This run uses the IHP SG13G2 PDK with a modified .lib file. The gates' delay, capacitance and power values were changed, so the results differ from those of the original IHP SG13G2. The other PDK files (.lef, .gds, wire RC) are unchanged.

[config.mk]
export PLATFORM = ihp-sg13g2
export DESIGN_NAME = sfx_mixer
export DESIGN_NICKNAME = d
export VERILOG_FILES = /design/src/rtl/sfx_mixer.sv
export SDC_FILE = /design/constraint.sdc
export NUM_CORES = 1
export LEC_CHECK = 0
export ABC_AREA = 0
export BUFFER_PORTS_ARGS = -buffer_cell sg13g2_buf_4
export CAP_MARGIN = 20
export CORE_ASPECT_RATIO = 0.7
export CORE_MARGIN = 20
export CORE_UTILIZATION = 50
export DETAILED_ROUTE_END_ITERATION = 6
export LIB_FILES = /design/modified/sg13g2_stdcell_typ_1p20V_25C.lib
export PLACE_DENSITY = 0.86
export SETUP_SLACK_MARGIN = 0.02
export SYNTH_ARGS = -nofsm -noshare
export SYNTH_HDL_FRONTEND = slang
export SYNTH_SLANG_ARGS = --single-unit
export TNS_END_PERCENT = 20
[constraint.sdc]
create_clock -name CLK -period 4.23 [get_ports CLK]
set_input_delay 0.846 -clock CLK [delete_from_list [all_inputs] [get_ports CLK]]
set_output_delay 0.846 -clock CLK [all_outputs]
set_load 0.1 [all_outputs]
[src/rtl/sfx_mixer.sv]
//------------------------------------------------------------------------------
// Module   : sfx_mixer
// Purpose  : Two-voice sound-effect mixer feeding the I2S serializer. On each
//            sample_req it fetches one byte per voice from a shared sample ROM
//            (one voice slot after the other), converts offset-binary to
//            signed, sums, saturates to 8 bits and presents the result with a
//            one-cycle sample_valid strobe. Voices are started and stopped
//            through a single Avalon-MM control/status register.
// Ports    : CLK, RESET_N (async, active low)
//            AVL_READ/WRITE/CS/ADDR/WRITEDATA/READDATA - control register
//            sample_req    - per-frame request from serializer
//            rom_sel/addr  - shared ROM request (data returns 1 CLK later)
//            rom_data      - unsigned ROM byte, midpoint 128
//            sample_out    - mixed signed sample, held between frames
//            sample_valid  - one-CLK pulse when sample_out updates
// Revision : 1.0 - initial release
//------------------------------------------------------------------------------
`default_nettype none

module sfx_mixer #(
    parameter int ADDR_W = 15,
    parameter int LEN0   = 22050,
    parameter int LEN1   = 4410
) (
    input  logic              CLK,
    input  logic              RESET_N,
    input  logic              AVL_READ,
    input  logic              AVL_WRITE,
    input  logic              AVL_CS,
    input  logic [1:0]        AVL_ADDR,
    input  logic [31:0]       AVL_WRITEDATA,
    output logic [31:0]       AVL_READDATA,
    input  logic              sample_req,
    output logic              rom_sel,
    output logic [ADDR_W-1:0] rom_addr,
    input  logic [7:0]        rom_data,
    output logic [7:0]        sample_out,
    output logic              sample_valid
);

    localparam logic [2:0] S_IDLE   = 3'd0;
    localparam logic [2:0] S_ISSUE0 = 3'd1;
    localparam logic [2:0] S_CAP0   = 3'd2;
    localparam logic [2:0] S_ISSUE1 = 3'd3;
    localparam logic [2:0] S_CAP1   = 3'd4;
    localparam logic [2:0] S_OUT    = 3'd5;

    localparam logic [ADDR_W-1:0] c_LAST0 = ADDR_W'(LEN0 - 1);
    localparam logic [ADDR_W-1:0] c_LAST1 = ADDR_W'(LEN1 - 1);

    logic [2:0]        state_q, state_d;
    logic [1:0]        active_q, active_d;
    logic [ADDR_W-1:0] ptr0_q, ptr0_d;
    logic [ADDR_W-1:0] ptr1_q, ptr1_d;
    logic [1:0]        pend_trig_q, pend_trig_d;
    logic [1:0]        pend_stop_q, pend_stop_d;
    logic              overrun_q, overrun_d;
    logic signed [9:0] acc_q, acc_d;
    logic [7:0]        sample_q, sample_d;
    logic              valid_q, valid_d;
    logic [31:0]       rdata_q, rdata_d;

    logic              w_wr;
    logic [1:0]        w_trig;
    logic [1:0]        w_stop;
    logic [1:0]        w_app_trig;
    logic [1:0]        w_app_stop;
    logic signed [9:0] w_voice;
    logic signed [9:0] w_sum;
    logic              w_unused;

    assign w_wr   = AVL_CS && AVL_WRITE && (AVL_ADDR == 2'd0);
    assign w_trig = w_wr ? AVL_WRITEDATA[1:0]   : 2'b00;
    assign w_stop = w_wr ? AVL_WRITEDATA[17:16] : 2'b00;

    // Offset-binary ROM byte to signed value in [-128,127].
    assign w_voice = $signed({2'b00, rom_data}) - 10'sd128;
    assign w_sum   = acc_q + (active_q[1] ? w_voice : 10'sd0);

    assign w_unused = &{1'b0, AVL_WRITEDATA[31:18], AVL_WRITEDATA[15:9],
                        AVL_WRITEDATA[7:2]};

    // ROM request is decoded straight from the state so the address is on
    // the bus during ISSUEx and the registered ROM answers during CAPx.
    always_comb begin
        rom_sel  = 1'b0;
        rom_addr = '0;
        if (state_q == S_ISSUE0) begin
            rom_addr = ptr0_q;
        end else if (state_q == S_ISSUE1) begin
            rom_sel  = 1'b1;
            rom_addr = ptr1_q;
        end
    end

    always_comb begin
        state_d     = state_q;
        active_d    = active_q;
        ptr0_d      = ptr0_q;
        ptr1_d      = ptr1_q;
        pend_trig_d = pend_trig_q;
        pend_stop_d = pend_stop_q;
        overrun_d   = overrun_q;
        acc_d       = acc_q;
        sample_d    = sample_q;
        valid_d     = 1'b0;
        w_app_trig  = 2'b00;
        w_app_stop  = 2'b00;

        case (state_q)
            S_IDLE: begin
                if (sample_req) state_d = S_ISSUE0;
                w_app_trig = w_trig;
                w_app_stop = w_stop;
            end
            S_ISSUE0: state_d = S_ISSUE1 - 3'd1;
            S_CAP0: begin
                acc_d   = active_q[0] ? w_voice : 10'sd0;
                state_d = S_ISSUE1;
            end
            S_ISSUE1: state_d = S_CAP1;
            S_CAP1: begin
                if (w_sum > 10'sd127)       sample_d = 8'h7F;
                else if (w_sum < -10'sd128) sample_d = 8'h80;
                else                        sample_d = w_sum[7:0];
                valid_d = 1'b1;
                state_d = S_OUT;
            end
            S_OUT: begin
                if (active_q[0]) begin
                    if (ptr0_q == c_LAST0) begin
                        active_d[0] = 1'b0;
                        ptr0_d      = '0;
                    end else begin
                        ptr0_d = ptr0_q + 1'b1;
                    end
                end
                if (active_q[1]) begin
                    if (ptr1_q == c_LAST1) begin
                        active_d[1] = 1'b0;
                        ptr1_d      = '0;
                    end else begin
                        ptr1_d = ptr1_q + 1'b1;
                    end
                end
                // A write landing in this very cycle is folded in as well.
                w_app_trig  = pend_trig_q | w_trig;
                w_app_stop  = pend_stop_q | w_stop;
                pend_trig_d = 2'b00;
                pend_stop_d = 2'b00;
                state_d     = S_IDLE;
            end
            default: state_d = S_IDLE;
        endcase

        if (state_q != S_IDLE && state_q != S_OUT) begin
            pend_trig_d = pend_trig_q | w_trig;
            pend_stop_d = pend_stop_q | w_stop;
        end

        // Trigger/stop application runs after the pointer advance; stop wins.
        if (w_app_stop[0]) begin
            active_d[0] = 1'b0;
            ptr0_d      = '0;
        end else if (w_app_trig[0]) begin
            active_d[0] = 1'b1;
            ptr0_d      = '0;
        end
        if (w_app_stop[1]) begin
            active_d[1] = 1'b0;
            ptr1_d      = '0;
        end else if (w_app_trig[1]) begin
            active_d[1] = 1'b1;
            ptr1_d      = '0;
        end

        // A new overrun in the same cycle as a clear keeps the flag set.
        if (w_wr && AVL_WRITEDATA[8]) overrun_d = 1'b0;
        if (sample_req && state_q != S_IDLE) overrun_d = 1'b1;

        rdata_d = rdata_q;
        if (AVL_READ && AVL_CS) begin
            rdata_d = (AVL_ADDR == 2'd0) ?
                      {23'b0, overrun_q, 6'b0, active_q} : 32'b0;
        end
    end

    always_ff @(posedge CLK or negedge RESET_N) begin
        if (!RESET_N) begin
            state_q     <= S_IDLE;
            active_q    <= 2'b00;
            ptr0_q      <= '0;
            ptr1_q      <= '0;
            pend_trig_q <= 2'b00;
            pend_stop_q <= 2'b00;
            overrun_q   <= 1'b0;
            acc_q       <= '0;
            sample_q    <= 8'h00;
            valid_q     <= 1'b0;
            rdata_q     <= 32'b0;
        end else begin
            state_q     <= state_d;
            active_q    <= active_d;
            ptr0_q      <= ptr0_d;
            ptr1_q      <= ptr1_d;
            pend_trig_q <= pend_trig_d;
            pend_stop_q <= pend_stop_d;
            overrun_q   <= overrun_d;
            acc_q       <= acc_d;
            sample_q    <= sample_d;
            valid_q     <= valid_d;
            rdata_q     <= rdata_d;
        end
    end

    assign AVL_READDATA = rdata_q;
    assign sample_out   = sample_q;
    assign sample_valid = valid_q;

endmodule

`default_nettype wire

[ihp-sg13g2_excerpts/config.mk]
# Excerpt of ihp-sg13g2/config.mk
# A value set with ?= is a default, which the design's own settings replace.
export DONT_USE_CELLS += \
sg13g2_lgcp_1 \
sg13g2_sighold \
sg13g2_slgcp_1 \
sg13g2_dfrbp_2
export IO_PLACER_V ?= Metal2
export IO_PLACER_H ?= Metal3
export MIN_ROUTING_LAYER    ?= Metal2
export MAX_ROUTING_LAYER    ?= Metal5
[ihp-sg13g2_excerpts/tech.lef]
# Excerpt of ihp-sg13g2/lef/sg13g2_tech.lef
LAYER Metal1
  TYPE ROUTING ;
  DIRECTION HORIZONTAL ;
  PITCH 0.42 ;
  WIDTH 0.16 ;
END Metal1
LAYER Metal2
  TYPE ROUTING ;
  DIRECTION VERTICAL ;
  PITCH 0.48 ;
  WIDTH 0.20 ;
END Metal2
LAYER Metal3
  TYPE ROUTING ;
  DIRECTION HORIZONTAL ;
  PITCH 0.42 ;
  WIDTH 0.20 ;
END Metal3
LAYER Metal4
  TYPE ROUTING ;
  DIRECTION VERTICAL ;
  PITCH 0.48 ;
  WIDTH 0.20 ;
END Metal4
LAYER Metal5
  TYPE ROUTING ;
  DIRECTION HORIZONTAL ;
  PITCH 0.42 ;
  WIDTH 0.20 ;
END Metal5
# Excerpt of ihp-sg13g2/lef/sg13g2_stdcell.lef
SITE CoreSite
  CLASS CORE ;
  SIZE 0.48 BY 3.78 ;
END CoreSite
[ihp-sg13g2_excerpts/setRC.tcl]
# Excerpt of ihp-sg13g2/setRC.tcl
# Resistance in kohm and capacitance in pF, per um of wire. Final timing uses extracted values instead.
set_layer_rc -layer Metal2 -resistance 2.53519E-03 -capacitance 1.69121E-04
set_layer_rc -layer Metal3 -resistance 1.54329E-03 -capacitance 1.82832E-04
set_layer_rc -layer Metal4 -resistance 6.31424E-04 -capacitance 1.66454E-04
set_layer_rc -layer Metal5 -resistance 6.84051E-04 -capacitance 8.57431E-05
set_wire_rc -signal -resistance 2.07259E-03 -capacitance 1.73072E-04
set_wire_rc -clock -resistance 2.48603E-03 -capacitance 1.44812E-04
[ihp-sg13g2_excerpts/modified/cells.lib]
/* modified .lib (not the original values) */
/* An excerpt, not the whole library; the values are the modified ones that the flow read. It holds,
   for a selection of cell families, the type with the most instances after synthesis of the first
   run. Some cells of the worst setup path after layout of the first run are included. Some of that
   path's arcs have their delay table, with only the index points near the path's slews and loads.
   Further tables are examples, with their first few index points only. Other cells, attributes and
   tables are omitted. */
/* /design/modified/sg13g2_stdcell_typ_1p20V_25C.lib (modified) */
library (sg13g2_stdcell_typ_1p20V_25C) {
  delay_model : table_lookup;
  capacitive_load_unit (1,pf);
  leakage_power_unit : "1pW";
  time_unit : "1ns";
  voltage_unit : "1V";
  nom_voltage : 1.2;
  power_lut_template (POWER_7x7ds1) {
    variable_1 : input_transition_time;
    variable_2 : total_output_net_capacitance;
  }
  lu_table_template (TIMING_DELAY_7x7ds1) {
    variable_1 : input_net_transition;
    variable_2 : total_output_net_capacitance;
  }
  power_lut_template (passive_POWER_7x1ds1) {
    variable_1 : input_transition_time;
  }
  cell (sg13g2_a21oi_1) {
    area : 9.072;
    cell_leakage_power : 103.029;
    pin (Y) {
      direction : "output";
      function : "!((A1*A2)+B1)";
      max_capacitance : 0.3;
      timing () {
        related_pin : "A1";
        timing_sense : negative_unate;
        timing_type : combinational;
        cell_rise (TIMING_DELAY_7x7ds1) {
          index_1 ("0.0186, 0.0966, 0.174");
          index_2 ("0.001, 0.0234");
          values ( \
            "0.0619215, 0.235888", \
            "0.0958951, 0.278734", \
            "0.114492, 0.314757" \
          );
        }
      }
    }
    pin (A1) {
      direction : "input";
      capacitance : 0.00319476;
    }
    pin (A2) {
      direction : "input";
      capacitance : 0.00323246;
    }
    pin (B1) {
      direction : "input";
      capacitance : 0.00305099;
    }
  }
  cell (sg13g2_and2_1) {
    area : 9.072;
    cell_leakage_power : 155.499;
    pin (X) {
      direction : "output";
      function : "(A*B)";
      max_capacitance : 0.3;
      timing () {
        related_pin : "A";
        timing_sense : positive_unate;
        timing_type : combinational;
        cell_rise (TIMING_DELAY_7x7ds1) {
          index_1 ("0.0186, 0.0966");
          index_2 ("0.001, 0.0234");
          values ( \
            "0.0895016, 0.182361", \
            "0.132958, 0.227131" \
          );
        }
      }
    }
    pin (A) {
      direction : "input";
      capacitance : 0.00284767;
    }
    pin (B) {
      direction : "input";
      capacitance : 0.00284045;
    }
  }
  cell (sg13g2_buf_1) {
    area : 7.2576;
    cell_leakage_power : 110.317;
    pin (X) {
      direction : "output";
      function : "A";
      max_capacitance : 0.3;
      timing () {
        related_pin : "A";
        timing_sense : positive_unate;
        timing_type : combinational;
        cell_rise (TIMING_DELAY_7x7ds1) {
          index_1 ("0.0186, 0.0966, 0.174, 0.3294, 0.6408");
          index_2 ("0.0234, 0.039");
          values ( \
            "0.132612, 0.182725", \
            "0.171612, 0.221806", \
            "0.196396, 0.246494", \
            "0.23311, 0.283114", \
            "0.286359, 0.335935" \
          );
        }
      }
      internal_power () {
        related_pin : "A";
        rise_power (POWER_7x7ds1) {
          index_1 ("0.0186, 0.0966, 0.174");
          index_2 ("0.001, 0.0234, 0.039");
          values ( \
            "0.00720017, 0.00771677, 0.0077035", \
            "0.00685824, 0.00728168, 0.00737845", \
            "0.00690611, 0.00721674, 0.0072276" \
          );
        }
      }
    }
    pin (A) {
      direction : "input";
      capacitance : 0.00226339;
    }
  }
  cell (sg13g2_buf_4) {
    area : 14.5152;
    pin (X) {
      direction : "output";
      function : "A";
      max_capacitance : 1.2;
      timing () {
        related_pin : "A";
        timing_sense : positive_unate;
        timing_type : combinational;
        cell_rise (TIMING_DELAY_7x7ds1) {
          index_1 ("0.0186, 0.0966, 0.174, 0.3294");
          index_2 ("0.0936, 0.156");
          values ( \
            "0.168443, 0.219068", \
            "0.217757, 0.268119", \
            "0.254534, 0.304702", \
            "0.311244, 0.360142" \
          );
        }
      }
    }
    pin (A) {
      direction : "input";
      capacitance : 0.00370215;
    }
  }
  cell (sg13g2_dfrbpq_1) {
    area : 48.9888;
    cell_leakage_power : 913.824;
    pin (Q) {
      direction : "output";
      function : "IQ";
      max_capacitance : 0.3;
      timing () {
        related_pin : "CLK";
        timing_sense : non_unate;
        timing_type : rising_edge;
        cell_rise (TIMING_DELAY_7x7ds1) {
          index_1 ("0.0186, 0.0966, 0.174");
          index_2 ("0.0234, 0.039, 0.0648");
          values ( \
            "0.296885, 0.354928, 0.451234", \
            "0.348001, 0.4062, 0.502026", \
            "0.382235, 0.440419, 0.53623" \
          );
        }
      }
    }
    pin (CLK) {
      direction : "input";
      capacitance : 0.00216035;
      internal_power () {
        rise_power (passive_POWER_7x1ds1) {
          index_1 ("0.0186, 0.0966");
          values ( \
            "0.0153551, 0.0148181" \
          );
        }
      }
    }
    pin (D) {
      direction : "input";
      capacitance : 0.0011073;
    }
    pin (RESET_B) {
      direction : "input";
      capacitance : 0.00396759;
    }
    ff (IQ,IQN) {
      clear : "RESET_B'";
      clocked_on : "CLK";
      next_state : "D";
    }
  }
  cell (sg13g2_inv_1) {
    area : 5.4432;
    cell_leakage_power : 81.9042;
    pin (Y) {
      direction : "output";
      function : "!(A)";
      max_capacitance : 0.3;
      timing () {
        related_pin : "A";
        timing_sense : negative_unate;
        timing_type : combinational;
        cell_rise (TIMING_DELAY_7x7ds1) {
          index_1 ("0.0186, 0.0966, 0.174");
          index_2 ("0.001, 0.0234, 0.039");
          values ( \
            "0.0148066, 0.0611258, 0.0922586", \
            "0.02868, 0.0917129, 0.124086", \
            "0.0356107, 0.115942, 0.152091" \
          );
        }
      }
    }
    pin (A) {
      direction : "input";
      capacitance : 0.00252336;
    }
  }
  cell (sg13g2_mux2_1) {
    area : 18.144;
    cell_leakage_power : 305.46;
    pin (X) {
      direction : "output";
      function : "(!S*A0)+(S*A1)";
      max_capacitance : 0.3;
      timing () {
        related_pin : "A0";
        timing_sense : positive_unate;
        timing_type : combinational;
        cell_rise (TIMING_DELAY_7x7ds1) {
          index_1 ("0.0186, 0.0966");
          index_2 ("0.001, 0.0234");
          values ( \
            "0.0723191, 0.136964", \
            "0.104828, 0.169777" \
          );
        }
      }
    }
    pin (A0) {
      direction : "input";
      capacitance : 0.00241908;
    }
    pin (A1) {
      direction : "input";
      capacitance : 0.00250961;
    }
    pin (S) {
      direction : "input";
      capacitance : 0.00439377;
    }
  }
  cell (sg13g2_nand2_1) {
    area : 7.2576;
    cell_leakage_power : 90.1826;
    pin (Y) {
      direction : "output";
      function : "!(A*B)";
      max_capacitance : 0.3;
      timing () {
        related_pin : "A";
        timing_sense : negative_unate;
        timing_type : combinational;
        cell_fall (TIMING_DELAY_7x7ds1) {
          index_1 ("0.0966, 0.174");
          index_2 ("0.001, 0.0234");
          values ( \
            "0.0719864, 0.225215", \
            "0.0894509, 0.273629" \
          );
        }
      }
      internal_power () {
        related_pin : "B";
        rise_power (POWER_7x7ds1) {
          index_1 ("0.0186, 0.0966");
          index_2 ("0.001, 0.0234, 0.039");
          values ( \
            "0.00375957, 0.00404393, 0.00399636", \
            "0.00346555, 0.00378157, 0.00379158" \
          );
        }
      }
    }
    pin (A) {
      direction : "input";
      capacitance : 0.0032611;
    }
    pin (B) {
      direction : "input";
      capacitance : 0.00336528;
    }
  }
  cell (sg13g2_nor2_1) {
    area : 7.2576;
    cell_leakage_power : 82.9235;
    pin (Y) {
      direction : "output";
      function : "!(A+B)";
      max_capacitance : 0.3;
      timing () {
        related_pin : "A";
        timing_sense : negative_unate;
        timing_type : combinational;
        cell_rise (TIMING_DELAY_7x7ds1) {
          index_1 ("0.0186, 0.0966");
          index_2 ("0.001, 0.0234");
          values ( \
            "0.0335583, 0.138334", \
            "0.0524885, 0.163232" \
          );
        }
      }
    }
    pin (A) {
      direction : "input";
      capacitance : 0.00252376;
    }
    pin (B) {
      direction : "input";
      capacitance : 0.00242282;
    }
  }
  cell (sg13g2_o21ai_1) {
    area : 9.072;
    cell_leakage_power : 148.169;
    pin (Y) {
      direction : "output";
      function : "!((A1+A2)*B1)";
      max_capacitance : 0.3;
      timing () {
        related_pin : "A1";
        timing_sense : negative_unate;
        timing_type : combinational;
        cell_rise (TIMING_DELAY_7x7ds1) {
          index_1 ("0.0186, 0.0966, 0.174");
          index_2 ("0.001, 0.0234, 0.039");
          values ( \
            "0.0481259, 0.161011, 0.238308", \
            "0.0686508, 0.184343, 0.261844", \
            "0.0819965, 0.204311, 0.282095" \
          );
        }
      }
    }
    pin (A1) {
      direction : "input";
      capacitance : 0.00269724;
    }
    pin (A2) {
      direction : "input";
      capacitance : 0.00267248;
    }
    pin (B1) {
      direction : "input";
      capacitance : 0.0025677;
    }
  }
  cell (sg13g2_or2_1) {
    area : 9.072;
    cell_leakage_power : 221.747;
    pin (X) {
      direction : "output";
      function : "(A+B)";
      max_capacitance : 0.3;
      timing () {
        related_pin : "A";
        timing_sense : positive_unate;
        timing_type : combinational;
        cell_rise (TIMING_DELAY_7x7ds1) {
          index_1 ("0.0186, 0.0966, 0.174");
          index_2 ("0.001, 0.0234, 0.039");
          values ( \
            "0.0518574, 0.112554, 0.152512", \
            "0.086048, 0.147226, 0.187233", \
            "0.108097, 0.170075, 0.210044" \
          );
        }
      }
    }
    pin (A) {
      direction : "input";
      capacitance : 0.00199969;
    }
    pin (B) {
      direction : "input";
      capacitance : 0.00186067;
    }
  }
  cell (sg13g2_tielo) {
    area : 7.2576;
    cell_leakage_power : 104.126;
    pin (L_LO) {
      direction : "output";
      function : "0";
    }
  }
  cell (sg13g2_xor2_1) {
    area : 14.5152;
    cell_leakage_power : 327.126;
    pin (X) {
      direction : "output";
      function : "(A^B)";
      max_capacitance : 0.3;
      timing () {
        related_pin : "A";
        timing_sense : non_unate;
        timing_type : combinational;
        cell_rise (TIMING_DELAY_7x7ds1) {
          index_1 ("0.0186, 0.0966");
          index_2 ("0.001, 0.0234");
          values ( \
            "0.0657733, 0.213547", \
            "0.0978204, 0.250619" \
          );
        }
      }
    }
    pin (A) {
      direction : "input";
      capacitance : 0.00637725;
    }
    pin (B) {
      direction : "input";
      capacitance : 0.00570053;
    }
  }
}
Results with the modified .lib:
Use of the excerpt's cells after synthesis of the first run:

Instances and area
* nand2_1: count 72, area of all instances 522.5 um^2
* dfrbpq_1: count 60, area of all instances 2939.3 um^2
* buf_1: count 53, area of all instances 384.7 um^2
* nor2_1: count 44, area of all instances 319.3 um^2
* a21oi_1: count 40, area of all instances 362.9 um^2
* o21ai_1: count 39, area of all instances 353.8 um^2
* inv_1: count 24, area of all instances 130.6 um^2
* xor2_1: count 16, area of all instances 232.2 um^2
* and2_1: count 8, area of all instances 72.6 um^2
* or2_1: count 8, area of all instances 72.6 um^2
* mux2_1: count 3, area of all instances 54.4 um^2
* buf_4: count 3, area of all instances 43.5 um^2
* tielo: count 1, area of all instances 7.3 um^2
* other types (22): count 138, area of all instances 1623.3 um^2
* all cells: count 509, area of all instances 7119.1 um^2

Slew, load and delay along the final worst setup path of the first run:

Loads are pin plus wire capacitance. Wire resistance can move a delay away from a plain table lookup.

* path kind: reg2out
* clock arrival at the launching flip-flop: 0.3351 ns

Arcs
* dfrbpq_1: timing arc CLK to Q, edge in and out rise to rise, wire delay to the input 0.0000 ns, input transition 0.0311 ns, fanout 8, output load 0.0399 pF, arc delay 0.3661 ns
* buf_1: timing arc A to X, edge in and out rise to rise, wire delay to the input 0.0005 ns, input transition 0.2233 ns, fanout 7, output load 0.0287 pF, arc delay 0.2250 ns
* buf_1: timing arc A to X, edge in and out rise to rise, wire delay to the input 0.0002 ns, input transition 0.1424 ns, fanout 7, output load 0.0298 pF, arc delay 0.2069 ns
* nand2_1: timing arc A to Y, edge in and out rise to fall, wire delay to the input 0.0001 ns, input transition 0.1470 ns, fanout 1, output load 0.0088 pF, arc delay 0.1434 ns
* a21oi_1: timing arc A1 to Y, edge in and out fall to rise, wire delay to the input 0.0002 ns, input transition 0.1090 ns, fanout 1, output load 0.0059 pF, arc delay 0.1397 ns
* buf_4: timing arc A to X, edge in and out rise to rise, wire delay to the input 0.0001 ns, input transition 0.1148 ns, fanout 1, output load 0.1030 pF, arc delay 0.2330 ns

* arrival time: 1.6519 ns
* data required time: 3.3840 ns
* slack: 1.7321 ns

Results with the modified .lib:
==> results.md, run 1 <==
- The run finished, with violations left.
- The final reports fail on max-fanout violations.
- The number of global-route vias before repair is 3596.
- After detailed routing, the average wire length per cell comes to 25.48 um.
- STA classifies the critical path endpoint as an output pin.
- The via-per-instance ratio is around 6.4.
- For this design the static power due to leakage is around 600 nW.
- The total of buffers placed on input and output ports is 48.
- The DRC violations left is 0.
- The shortest period the worst path allows is 2498 ps.
- The source-to-sink clock delay at the later pin of the worst-skew pair is 340 ps.
- On the final layout, the worst clock skew is ~3.6 ps.
- After clock tree synthesis, the clock-pin slew on the worst setup and hold paths is around 30 ps.
- Power spread over the standard cell area amounts to 379.4 nW/um^2.
- The area of the die is 25540 sq um.
- In this run the remaining antenna-violating nets after routing total 0.
- The worst setup path is launched from a flop.
- The sequential cell area is 2939 sq um.
- Among the stages of the critical path, the cell type that occurs most often is sg13g2_buf_1.
- The number of inserted diodes is 0.
- The largest voltage drop on the vdd net is 3890 uV.
- Setup violations remaining at the end of the flow were counted as 0.
- Of all cell types, the one taking the most synthesized area is sg13g2_dfrbpq_1.
- The count of final hold-check violations came to 0.
- For this run the aggregate overflow at the end of global routing stands at 0.
- For this run, the top clock speed supported by timing is 400.3 MHz.
- The chip width is 182.6 um.
- The number of setup buffers added after CTS is 0.
- The first-pass GRT wire length is 22730 um.
- The clock tree from TritonCTS is done.
- In this run, post-CTS hold repair placed 0 buffers.
- The max-capacitance violation count is 0.
- Summing all multi-input logic gate instances after layout gives approximately 3400 sq um.
- The root cell of the clock tree is sg13g2_buf_8.
- The detailed placement HPWL is 11090 um.
- The number of max-fanout violations in the final report is 1.
- Synthesis inferred 60 register bits.
- The final layout contains 614 nets.
- The post-route worst hold slack is 386.0 ps.
- The standard cell with the maximum stage delay on the critical path is sg13g2_dfrbpq_1.
- The max-slew violation total from the final report came to 0.
- Entering global routing, the biggest net connects 17 pins.
- The floorplan step defined a core boundary enclosing 13430 sq um.
- Setup repair after global routing left no endpoint under its margin.
- The longest clock path from root to sink contains 2 buffers.
- For this design the top-level I/O count stands at between 100 and 150.
- The signal arrival time at the worst endpoint is 1650 ps.
- The detailed router finished its first iteration with 378 violations.
- The largest single stage delay on the critical path is 370 ps.
- After synthesis the cells add up to 7120 sq um.
- In this run the worst setup path begins at state_q[1].
- The growth of design area from synthesis to finish is 17.64%.
- The number of antenna violations at the first check in global routing is 0.
- The startpoint identified for the worst hold timing path is sample_out[6].
- The final estimated routing congestion in global placement is 0.5575.
- The part of the Yosys area used for sequential elements is 0.4129.
- The critical path in this run is classified as flop to output pin.
- The critical path goes through buf_1 -> buf_1 -> nand2_1 -> a21oi_1 -> buf_4.
- The detailed-routing iteration count for the pre-antenna-repair pass is 4.
- The critical path contains buffers and inverters numbering 3 combined.
- In this run, distinct cell masters in the synthesized netlist total 35.
- Along the worst path, the maximum fanout reaches 8.
- Fill cells in the final layout number 700.
- The kind of cell with the highest combined delay along the critical path is buffers and inverters.
- The number of H-tree levels is 4.
- The number of rows created at floorplan is 25.
- The post-cts repair resize count is 0.
- By area the synthesized netlist is led by sg13g2_dfrbpq_1 41%, sg13g2_nand2_1 7.3%, sg13g2_buf_1 5.4%.
- The actual slew at the worst max-slew pin is around 420 ps.
- The final wirelength is 14470 um.
- The sum of negative setup slack is 0 ps.
- In the final layout, the share of cells above drive strength 1 is 0.1303.
- For this configuration, the core starts out at a cell density of 0.5303.
- The die is 139.8 um tall.
- The number of sinks driven by the clock tree is 60.
- The mean area per synthesized cell is 13.99 sq um.
- The total via count in the routed design is ~3600.
- The class of the worst hold path is flop to flop.
- The cell count after synthesis came out at 509.
- The tap cell count is 0.
- The share of synthesized area in the top cell type comes to 0.4129.
- The final worst-path cycle share is 0.5905.
- Headroom to the max-slew limit came out at 0.8337.
- The warning count from the yosys run is 1.
- In this run the critical register-to-register path is launched from state_q[0].
- The global routing usage summed across all routing layers is 0.07688.
- At the worst endpoint, the required time is between 3000 and 4000 ps.
- The total CTS buffers is 17.
-- per-layer routing --
metal | track usage | vias up | wire (um)
Metal2 | 0.1914 | 1647 | 7188
Metal5 | 0 | - | 39
Metal1 | - | 1815 | -
Metal3 | 0.1241 | 160 | 6511
Metal4 | 0 | 5 | 731
-- layout by cell type, fill, tap and decap left out --
cell type        synthesis  routed
sg13g2_a21o_1            5       5
sg13g2_a21oi_1          40      40
sg13g2_a21oi_2           2       2
sg13g2_a221oi_1          8       8
sg13g2_a22oi_1          16      16
sg13g2_and2_1            8       8
sg13g2_and3_1            5       5
sg13g2_and4_1            1       1
sg13g2_buf_1            53      35
sg13g2_buf_16            0      16
sg13g2_buf_4             3      48
sg13g2_buf_8             7       1
sg13g2_dfrbpq_1         60      60
sg13g2_inv_1            24      24
sg13g2_mux2_1            3       3
sg13g2_nand2_1          72      72
sg13g2_nand2_2           2       2
sg13g2_nand2b_1         14      14
sg13g2_nand3_1          16      16
sg13g2_nand3b_1          2       2
sg13g2_nand4_1          10      10
sg13g2_nor2_1           44      44
sg13g2_nor2_2            3       3
sg13g2_nor2b_1           6       6
sg13g2_nor3_1           11      11
sg13g2_nor3_2            1       1
sg13g2_nor4_1            7       7
sg13g2_nor4_2            1       1
sg13g2_o21ai_1          39      39
sg13g2_or2_1             8       8
sg13g2_or3_1             2       2
sg13g2_or4_1             1       1
sg13g2_tielo             1      29
sg13g2_xnor2_1          12      12
sg13g2_xor2_1           16      16
-- state kept, by name, indices dropped and copies added, names as in the netlist --
signal,cells
AVL_READDATA,3
acc_q,8
active_q,2
overrun_q,1
pend_stop_q,2
pend_trig_q,2
ptr0_q,15
ptr1_q,15
sample_out,8
sample_valid,1
state_q,3
-- worst paths after layout --
path | endpoint | slack [ps] | cells after the start
min | sample_out[6] | 390 | 2
max reg2reg | ptr1_q[1] | 2270 | 10
max in group asynchronous | AVL_READDATA[1] | 2350 | 5
min reg2reg | sample_out[6] | 390 | 2
max | rom_addr[2] | 1730 | 5
min in group asynchronous | sample_out[2] | 750 | 1
-- layout make-up --
cell class	count	area share
Clock buffer	21	0.09294
Inverter	24	0.01560
Multi-Input combinational cell	355	0.4053
Sequential cell	60	0.3510
Tie cell	29	0.02513
Timing Repair Buffer	79	0.1101
-- through the flow --
stage / total power [mW] / setup WS (ps) / instance area (sq um) / std cells / util
after floorplan: 2.106 / 1766 / 7323 / 537 / -
after global placement: 2.220 / 1827 / 7597 / 547 / 0.5658
after detailed placement: 2.249 / 1780 / 7597 / 547 / 0.5658
after CTS: 3.180 / 1733 / 8375 / 568 / 0.6238
after global routing: 3.275 / 1595 / 8375 / 568 / 0.6238
final: 3.177 / 1732 / 8375 / 568 / 0.6238
-- kinds of logic (layout without fill, tap and decap cells) --
logic type | Yosys count | count (layout) | share of synthesized area
AOI/OAI and AO/OA | 110 | 110 | 0.1544
xor gates and xnor gates | 28 | 28 | 0.05709
buffers and inverters | 93 | 124 | 0.1093
DFF | 60 | 60 | 0.4129
muxes | 3 | 3 | 0.007646
other | 1 | 29 | 0.001019
and+or+nand+nor | 214 | 214 | 0.2577
-- worst min-delay path, delay by kind of cell (launching register included) --
family | cells | cell delay (ps)
flops | 1 | 240
compound gates | 1 | 70
buf+inv | 1 | 30
-- Yosys cell counts, drive strengths merged --
master  instances
a21o            5
a21oi          42
a221oi          8
a22oi          16
and2            8
and3            5
and4            1
buf            69
dfrbpq         60
inv            24
mux2            3
nand2          74
nand2b         14
nand3          16
nand3b          2
nand4          10
nor2           47
nor2b           6
nor3           12
nor4            8
o21ai          39
or2             8
or3             2
or4             1
tielo           1
xnor2          12
xor2           16
-- report_power, final --
part	switching (mW)	internal (mW)	total, mW
clock	0.196	0.728	0.924
combinational	0.516	0.334	0.849
sequential	0.0952	1.31	1.40
total	0.807	2.37	3.18
(Power assumes the default switching activity.)
==> inputs of run 2 (changes only) <==
ABC_AREA = 1   (was 0)
PLACE_DENSITY = 0.87   (was 0.86)
clock period = 2.3 ns   (was 4.23 ns; I/O delays follow)
Results with the modified .lib:
==> results.md, run 2 <==
- The largest voltage drop on the vdd net was 13590 uV (+250%).
- Ranked by instance count, the synthesized netlist is headed by 126 x sg13g2_inv_1, 82 x sg13g2_nor2_1, 60 x sg13g2_dfrbpq_1.
- The cell area after technology mapping is 6868 sq um (-3.5%).
- The largest driver fanout on the critical path is 8 (unchanged).
- The source-to-sink clock delay at the later pin of the worst-skew pair is 340 ps (about the same).
- The number of H-tree levels was 4 (unchanged).
- The signal arrival time at the worst endpoint is 1650 ps (about the same).
- The overflow left after global routing is 0 (unchanged).
- The total setup buffers inserted after CTS is 0 (unchanged).
- The share of Yosys cell area claimed by the top area cell type came to 0.4281 (+0.01518).
- The actual slew at the worst max-slew pin is 288.6 ps (-128.4 ps).
- The final worst-path cycle share is 0.9184.
- The internal power came to 4.489 mW (+89%).
- The run finished, with violations left.
- The DRC violations left is 0 (unchanged).
- The xor and xnor area share after synthesis is 0.01268 (-0.04441).
- The number of DRC markers in iteration 0 is 196 (-48%).
- The cell area reported after detailed placement came to 7571 sq um (-0.33%).
- The number of non-filler instances in the completed layout is 613 (+7.9%).
- The largest registers in the layout are ptr0_q: 15 flops, ptr1_q: 15 flops.
- The max-capacitance violation count came to 0 (unchanged).
- The checks that failed: max-fanout violations.
- The detailed-route wire length per cell is 23.18 um (-9.0%).
- The total CTS buffers came to 17 (unchanged).
- The kind of start point of the critical path is a flop.
- The total of buffers placed on input and output ports is 48 (unchanged).
- The largest buffer count on any clock path is 2 (unchanged).
- The simple-gate share of the synthesized area is 0.2730 (+0.01528).
- The boundary pin count came to 105 (unchanged).
- The number of instances in the placed design is 592 (+8.2%).
- The part of the total power dissipated in the clock network is 0.283 (-0.008).
- TritonCTS built the clock tree.
- The number of standard cells after synthesis is 533 (+4.7%).
- The warning count from the yosys run was 1 (unchanged).
- The final critical-path setup slack was 187.8 ps (-1544 ps).
- Leaving out fill and tap cells, the most frequent cell in the layout is sg13g2_inv_1.
- The number of sinks driven by the clock tree came to 60 (unchanged).
- The part of the Yosys area used for sequential elements is 0.4281 (+0.01518).
- The switching part of the total power is 0.2539 (about the same).
- The standard cell core area is 13200 sq um (-1.7%).
- The max-slew violation total from the final report was 0 (unchanged).
- The post-cts repair resize count is 0 (unchanged).
- The area of the die is 24860 sq um (-2.7%).
- For this run, the leading register cell type out of synthesis is sg13g2_dfrbpq_1.
- The count of different cell masters after synthesis was 25 (-29%).
- The via-per-instance ratio came to 5.783 (-9.4%).
- The detailed placement HPWL came to 11050 um (-0.36%).
- Setup repair after global routing left no endpoint under its margin.
- The sequential group share of total power came to 0.438 (-0.004).
- The fraction of the mapped netlist area in compound gates is 0.1177 (-0.03663).
- By area the synthesized netlist is led by sg13g2_dfrbpq_1 43%, sg13g2_inv_1 10%, sg13g2_nor2_1 8.7%.
- The number of max-fanout violations in the final report is 1 (unchanged).
- The final design instance area without fill was 8350 sq um (-0.30%).
- The critical path start-end classification is flop to output pin.
- The largest net degree at the start of global routing is 17 (unchanged).
- The share of cells above drive strength 1 is 0.1827 (+0.05243).
- The shortest period the worst path allows is between 2000 and 2500 ps.
- The path class of the tightest hold or removal check is input pin to flop.
- The tap cell count came to 0 (unchanged).
- The clock-pin slew on the worst setup and hold paths is 30 ps (about the same).
- The layout net count is 659 (+7.3%).
- The mean area per synthesized cell came to 12.88 sq um (-7.9%).
- The power per cell area is 720.7 nW/um^2 (+90%).
- The pre-CTS worst setup slack is 534.1 ps (-1245 ps).
- The number of hold-repair buffers added at the cts stage is 0 (unchanged).
- The final estimated routing congestion in global placement is 0.5441 (-2.4%).
- The endpoint class of the critical path is an output pin.
- The number of register bits inferred by synthesis is 60 (unchanged).
- The filler cell count in the final layout is 642 (-8.3%).
- The multiplexer share of the synthesized area was 0 (-0.007646).
- The root cell of the clock tree is sg13g2_buf_8.
- The worst slew margin relative to its limit came to 0.8849 (+0.05123).
- The detailed-routing iteration count for the pre-antenna-repair pass is 4 (unchanged).
- The final wirelength was 14210 um (-1.8%).
- The sum of negative setup slack came to 0 ps (unchanged).
- Derived from the worst setup path, the maximum achievable clock frequency is 473.4 MHz.
- The number of rows created at floorplan came to 25 (unchanged).
- The area growth from synthesis to layout is 21.59%.
- The effective utilization at floorplan is 0.5203 (-0.009995).
- The number of global-route vias before repair is 3504 (-2.6%).
- The library cell with the highest instance count after synthesis is sg13g2_inv_1.
- The data required time at the worst endpoint was 1840 ps (-1540 ps).
- The number of inserted diodes is 0 (unchanged).
- The fraction of power consumed by combinational cells is 0.279 (+0.012).
- The net load switching power is 1.528 mW (+89%).
- The height of the die came to 138.1 um (-1.3%).
- The total via count in the routed design is 3545 (-2.3%).
- The first-pass GRT wire length is 22770 um (+0.19%).
- The number of antenna violations at the first check in global routing is 0 (unchanged).
- The largest clock skew in the final design came to 7.407 ps (+3.804 ps).
- In the layout the commonest cells are 126 x sg13g2_inv_1, 82 x sg13g2_nor2_1, 60 x sg13g2_dfrbpq_1, 48 x sg13g2_buf_4, 40 x sg13g2_nor3_1.
- The chip width is 180.1 um (-1.4%).
- The count of final hold-check violations came to 0 (unchanged).
- The static leakage is 595.3 nW (-1.7%).
- The post-detailed-route count of antenna-violating nets is 0 (unchanged).
- The global routing usage summed across all routing layers came to 0.07990 (+0.003017).
- The number of setup violations in the final report is 0 (unchanged).
- The biggest area contributor in the post-synthesis netlist is sg13g2_dfrbpq_1.
- The largest family of logic cells by synthesized area is simple AND/OR/NAND/NOR gates.
==> run 2: changes by cell type in the layout (fill, tap and decap cells not counted), sizes merged, moves of 9 or more <==
cell / change
nor2: +48
a21oi: -16
nand3: -13
nand2: -63
o21ai: -15
nor2b: +30
inv: +114
nor3: +35
xor2: -16
nand4: -10
buf: -9
==> run 2: stage by stage <==
stage          power (mW)  utilization  hold WS (ps)
2_1_floorplan       3.930            -         309.5
3_3_place_gp        4.241       0.5736         317.0
3_5_place_dp        4.307       0.5736         337.6
4_1_cts             6.027       0.6326         319.2
5_1_grt             6.203       0.6326         319.7
6_report            6.018       0.6326         326.6
==> run 2: final timing paths <==
path                            start         endpoint  slack [ps]  depth (start not counted)
max in group asynchronous     RESET_N        ptr0_q[9]        1320                          3
hold / removal             sample_req        overrun_q         330                          3
setup reg to reg           state_q[0]       ptr1_q[14]         580                         20
setup / recovery           state_q[0]      rom_addr[4]         190                          8
min in group asynchronous     RESET_N        ptr1_q[9]         570                          2
hold reg to reg             overrun_q  AVL_READDATA[8]         340                          2
==> run 2: per-layer routing <==
| layer | track usage | routed length [um] | vias up |
|---|---|---|---|
| Metal5 | 0 | 9 | - |
| Metal4 | 0.002545 | 863 | 3 |
| Metal3 | 0.1209 | 6009 | 158 |
| Metal2 | 0.2074 | 7329 | 1585 |
| Metal1 | - | - | 1799 |
==> run 2: power groups by stage <==
stage / combinational, mW / clock, mW / sequential [mW]
final: 1.68 / 1.70 / 2.64
after global routing: 1.79 / 1.76 / 2.66
after floorplan: 1.06 / 0 / 2.87
after CTS: 1.68 / 1.72 / 2.64
after detailed placement: 1.65 / 0 / 2.65
after global placement: 1.60 / 0 / 2.64
==> run 2: critical path, stage by stage, from the launching register on <==
cell and delay (ps):
sg13g2_dfrbpq_1 290, sg13g2_inv_2 40, sg13g2_nor2_2 40, sg13g2_inv_2 30, sg13g2_nor2_1 190, sg13g2_buf_1 260
sg13g2_a22oi_1 220, sg13g2_inv_1 50, sg13g2_buf_4 190
==> run 2: final cells by class <==
type | count | area, sq um | share of cell area
tie | 29 | 210.5 | 0.02521
inverter | 138 | 794.7 | 0.09518
sequential | 60 | 2939 | 0.3520
timing repair buffer | 70 | 856.4 | 0.1026
multi-input combinational | 295 | 2771 | 0.3318
clock buffer | 21 | 778.4 | 0.09322
==> run 2: logic make-up after synthesis <==
group / Yosys count
other: 1
and+or+nand+nor: 208
DFF: 60
buffers and inverters: 177
AOI/OAI and AO/OA: 81
xor gates and xnor gates: 6
==> inputs of run 3 (changes only) <==
ABC_AREA = 0   (was 1)
GPL_ROUTABILITY_DRIVEN = 0   (was unset)
PLACE_DENSITY = 0.86   (was 0.87)
SKIP_CTS_REPAIR_TIMING = 1   (was unset)
Results with the modified .lib:
==> results.md, run 3 (synthesis results as in run 1) <==
- The part of the total power dissipated in the clock network came to 0.292 (+0.009).
- Setup repair after global routing left no endpoint under its margin.
- The amount of wire on Metal4 after detailed routing came to 493 um (-43%).
- The number of stages on the worst hold path is 3 (unchanged).
- The net load switching power was 1.483 mW (-2.9%).
- The signal arrival time at the worst endpoint is 1660 ps (about the same).
- Leaving out fill and tap cells, the most frequent cell in the layout is sg13g2_nand2_1.
- The number of instances in the placed design is 549 (-7.3%).
- The achievable frequency is 472.4 MHz (-0.23%).
- The largest registers in the layout are ptr0_q: 15 flops, ptr1_q: 15 flops.
- The final worst-path cycle share is 0.9204 (+0.002077).
- The area of the die is 25540 sq um (+2.7%).
- The total via count in the routed design is 3556 (+0.31%).
- The source-to-sink clock delay at the later pin of the worst-skew pair is 340 ps (about the same).
- The actual slew at the worst max-slew pin is 398.4 ps (+109.8 ps).
- The fraction of power consumed by combinational cells is 0.266 (-0.013).
- The number of sinks driven by the clock tree is 60 (unchanged).
- The endpoint class of the critical path is an output pin.
- The tap cell count is 0 (unchanged).
- The clock-pin slew on the worst setup and hold paths is 30 ps (about the same).
- The worst slew margin relative to its limit is 0.8411 (-0.04378).
- The total of buffers placed on input and output ports came to 48 (unchanged).
- TritonCTS built the clock tree.
- The overflow left after global routing came to 0 (unchanged).
- The number of antenna violations at the first check in global routing is 0 (unchanged).
- The largest net degree at the start of global routing was 17 (unchanged).
- The number of non-filler instances in the completed layout came to 570 (-7.0%).
- The static leakage is 615.1 nW (+3.3%).
- The standard cell core area came to 13430 sq um (+1.7%).
- The number of max-fanout violations in the final report is 1 (unchanged).
- The largest driver fanout on the critical path is 8 (unchanged).
- The boundary pin count was 105 (unchanged).
- The number of DRC markers in iteration 0 is 210 (+7.1%).
- The top cell types in the final layout, fill and taps aside, are 72 x sg13g2_nand2_1, 60 x sg13g2_dfrbpq_1, 48 x sg13g2_buf_4, 44 x sg13g2_nor2_1, 40 x sg13g2_a21oi_1.
- The final total power is 5.845 mW (-2.9%).
- The sum of negative setup slack came to 0 ps (unchanged).
- The shortest period the worst path allows is 2117 ps (+4.776 ps).
- The power per cell area was 696.5 nW/um^2 (-3.4%).
- The run finished, with violations left.
- The largest buffer count on any clock path is 2 (unchanged).
- The DRC violations left is 0 (unchanged).
- The detailed placement HPWL is 11040 um (-0.12%).
- The height of the die is 139.8 um (+1.3%).
- The max-slew violation total from the final report is 0 (unchanged).
- The root buffer cell chosen for the clock tree is sg13g2_buf_8.
- The largest clock skew in the final design is 8.832 ps (+1.425 ps).
- The detailed-route wire length per cell is 24.81 um (+7.0%).
- After detailed routing, no signal wire sits above Metal5.
- The class of the worst hold path is input pin to flop.
- The effective utilization at floorplan is 0.5303 (+0.009995).
- The final cell utilization of the core came to 0.6250 (-0.007577).
- The wire length on Metal3 came to 6237 um (+3.8%).
- The largest voltage drop on the vdd net is 6036 uV (-56%).
- The switching part of the total power is 0.2537 (about the same).
- The filler cell count in the final layout is 668 (+4.0%).
- The post-detailed-route count of antenna-violating nets is 0 (unchanged).
- The final wirelength is 14140 um (-0.51%).
- The count of final hold-check violations was 0 (unchanged).
- The sequential group share of total power was 0.442 (+0.004).
- The max-capacitance violation count is 0 (unchanged).
- The share of cells above drive strength 1 is 0.1316 (-0.05113).
- The layout net count was 616 (-6.5%).
- The critical path in this run is classified as flop to output pin.
- The post-route worst hold slack is 320.6 ps (-6.004 ps).
- The detailed-routing iteration count for the pre-antenna-repair pass came to 4 (unchanged).
- The number of H-tree levels came to 4 (unchanged).
- The chip width was 182.6 um (+1.4%).
- The total CTS buffers is 17 (unchanged).
- The number of global-route vias before repair came to 3558 (+1.5%).
- The path depth of the worst reg2reg path is 7 (-65%).
- The number of setup violations in the final report is 0 (unchanged).
- The final reports fail on max-fanout violations.
- From synthesis to final layout, the design area changed by 17.86%.
- The global routing usage summed across all routing layers is 0.07515 (-0.004750).
- The via-per-instance ratio was 6.239 (+7.9%).
- The first-pass GRT wire length is 22310 um (-2.0%).
- The kind of start point of the critical path is a flop.
- The internal power is 4.361 mW (-2.9%).
- The wire length on Metal2 is 7394 um (+0.89%).
- The data required time at the worst endpoint came to 1840 ps (about the same).
- The number of rows created at floorplan is 25 (unchanged).
- The number of inserted diodes is 0 (unchanged).
[run 3: layout make-up]
class                           count  area, sq um  share of cell area
Clock buffer                       21        778.4             0.09276
Inverter                           24        130.6             0.01557
Multi-Input combinational cell    355         3395              0.4045
Sequential cell                    60         2939              0.3503
Tie cell                           29        210.5             0.02508
Timing Repair Buffer               81        938.0              0.1118
[run 3: path summary, 6_finish.rpt]
| kind | startpoint | endpoint | slack (ps) |
|---|---|---|---|
| max | state_q[0] | rom_addr[7] | 180 |
| min | sample_req | state_q[0] | 320 |
| max reg2reg | ptr1_q[0] | ptr1_q[14] | 350 |
| min reg2reg | sample_out[2] | sample_out[2] | 380 |
| max in group asynchronous | RESET_N | ptr1_q[11] | 1380 |
| min in group asynchronous | RESET_N | acc_q[8] | 360 |
[run 3: critical path, stage by stage, from the launching register on]
cell	delay, ps
sg13g2_dfrbpq_1	330
sg13g2_nand2b_1	330
sg13g2_buf_1	230
sg13g2_a21oi_1	170
sg13g2_buf_4	250
[run 3: layer usage]
| metal | vias to the layer above | global-route usage |
|---|---|---|
| Metal5 | - | 0 |
| Metal4 | 3 | 0.0003552 |
| Metal3 | 111 | 0.1180 |
| Metal2 | 1619 | 0.1911 |
| Metal1 | 1823 | - |
[run 3: metrics by stage]
| stage | instance area [sq um] | setup slack, ps |
|---|---|---|
| 2_1_floorplan | 7323 | 222.3 |
| 3_3_place_gp | 7611 | 297.9 |
| 3_5_place_dp | 7611 | 246.7 |
| 4_1_cts | 8390 | 156.2 |
| 5_1_grt | 8392 | 78.01 |
| 6_report | 8392 | 183.0 |
[run 3: power groups by stage]
| stage | clock network [mW] | registers [mW] | logic (mW) |
|---|---|---|---|
| global placement | 0 | 2.59 | 1.50 |
| floorplan | 0 | 2.75 | 1.12 |
| CTS | 1.72 | 2.58 | 1.55 |
| detailed placement | 0 | 2.60 | 1.54 |
| global route | 1.76 | 2.61 | 1.66 |
| finish | 1.71 | 2.58 | 1.56 |
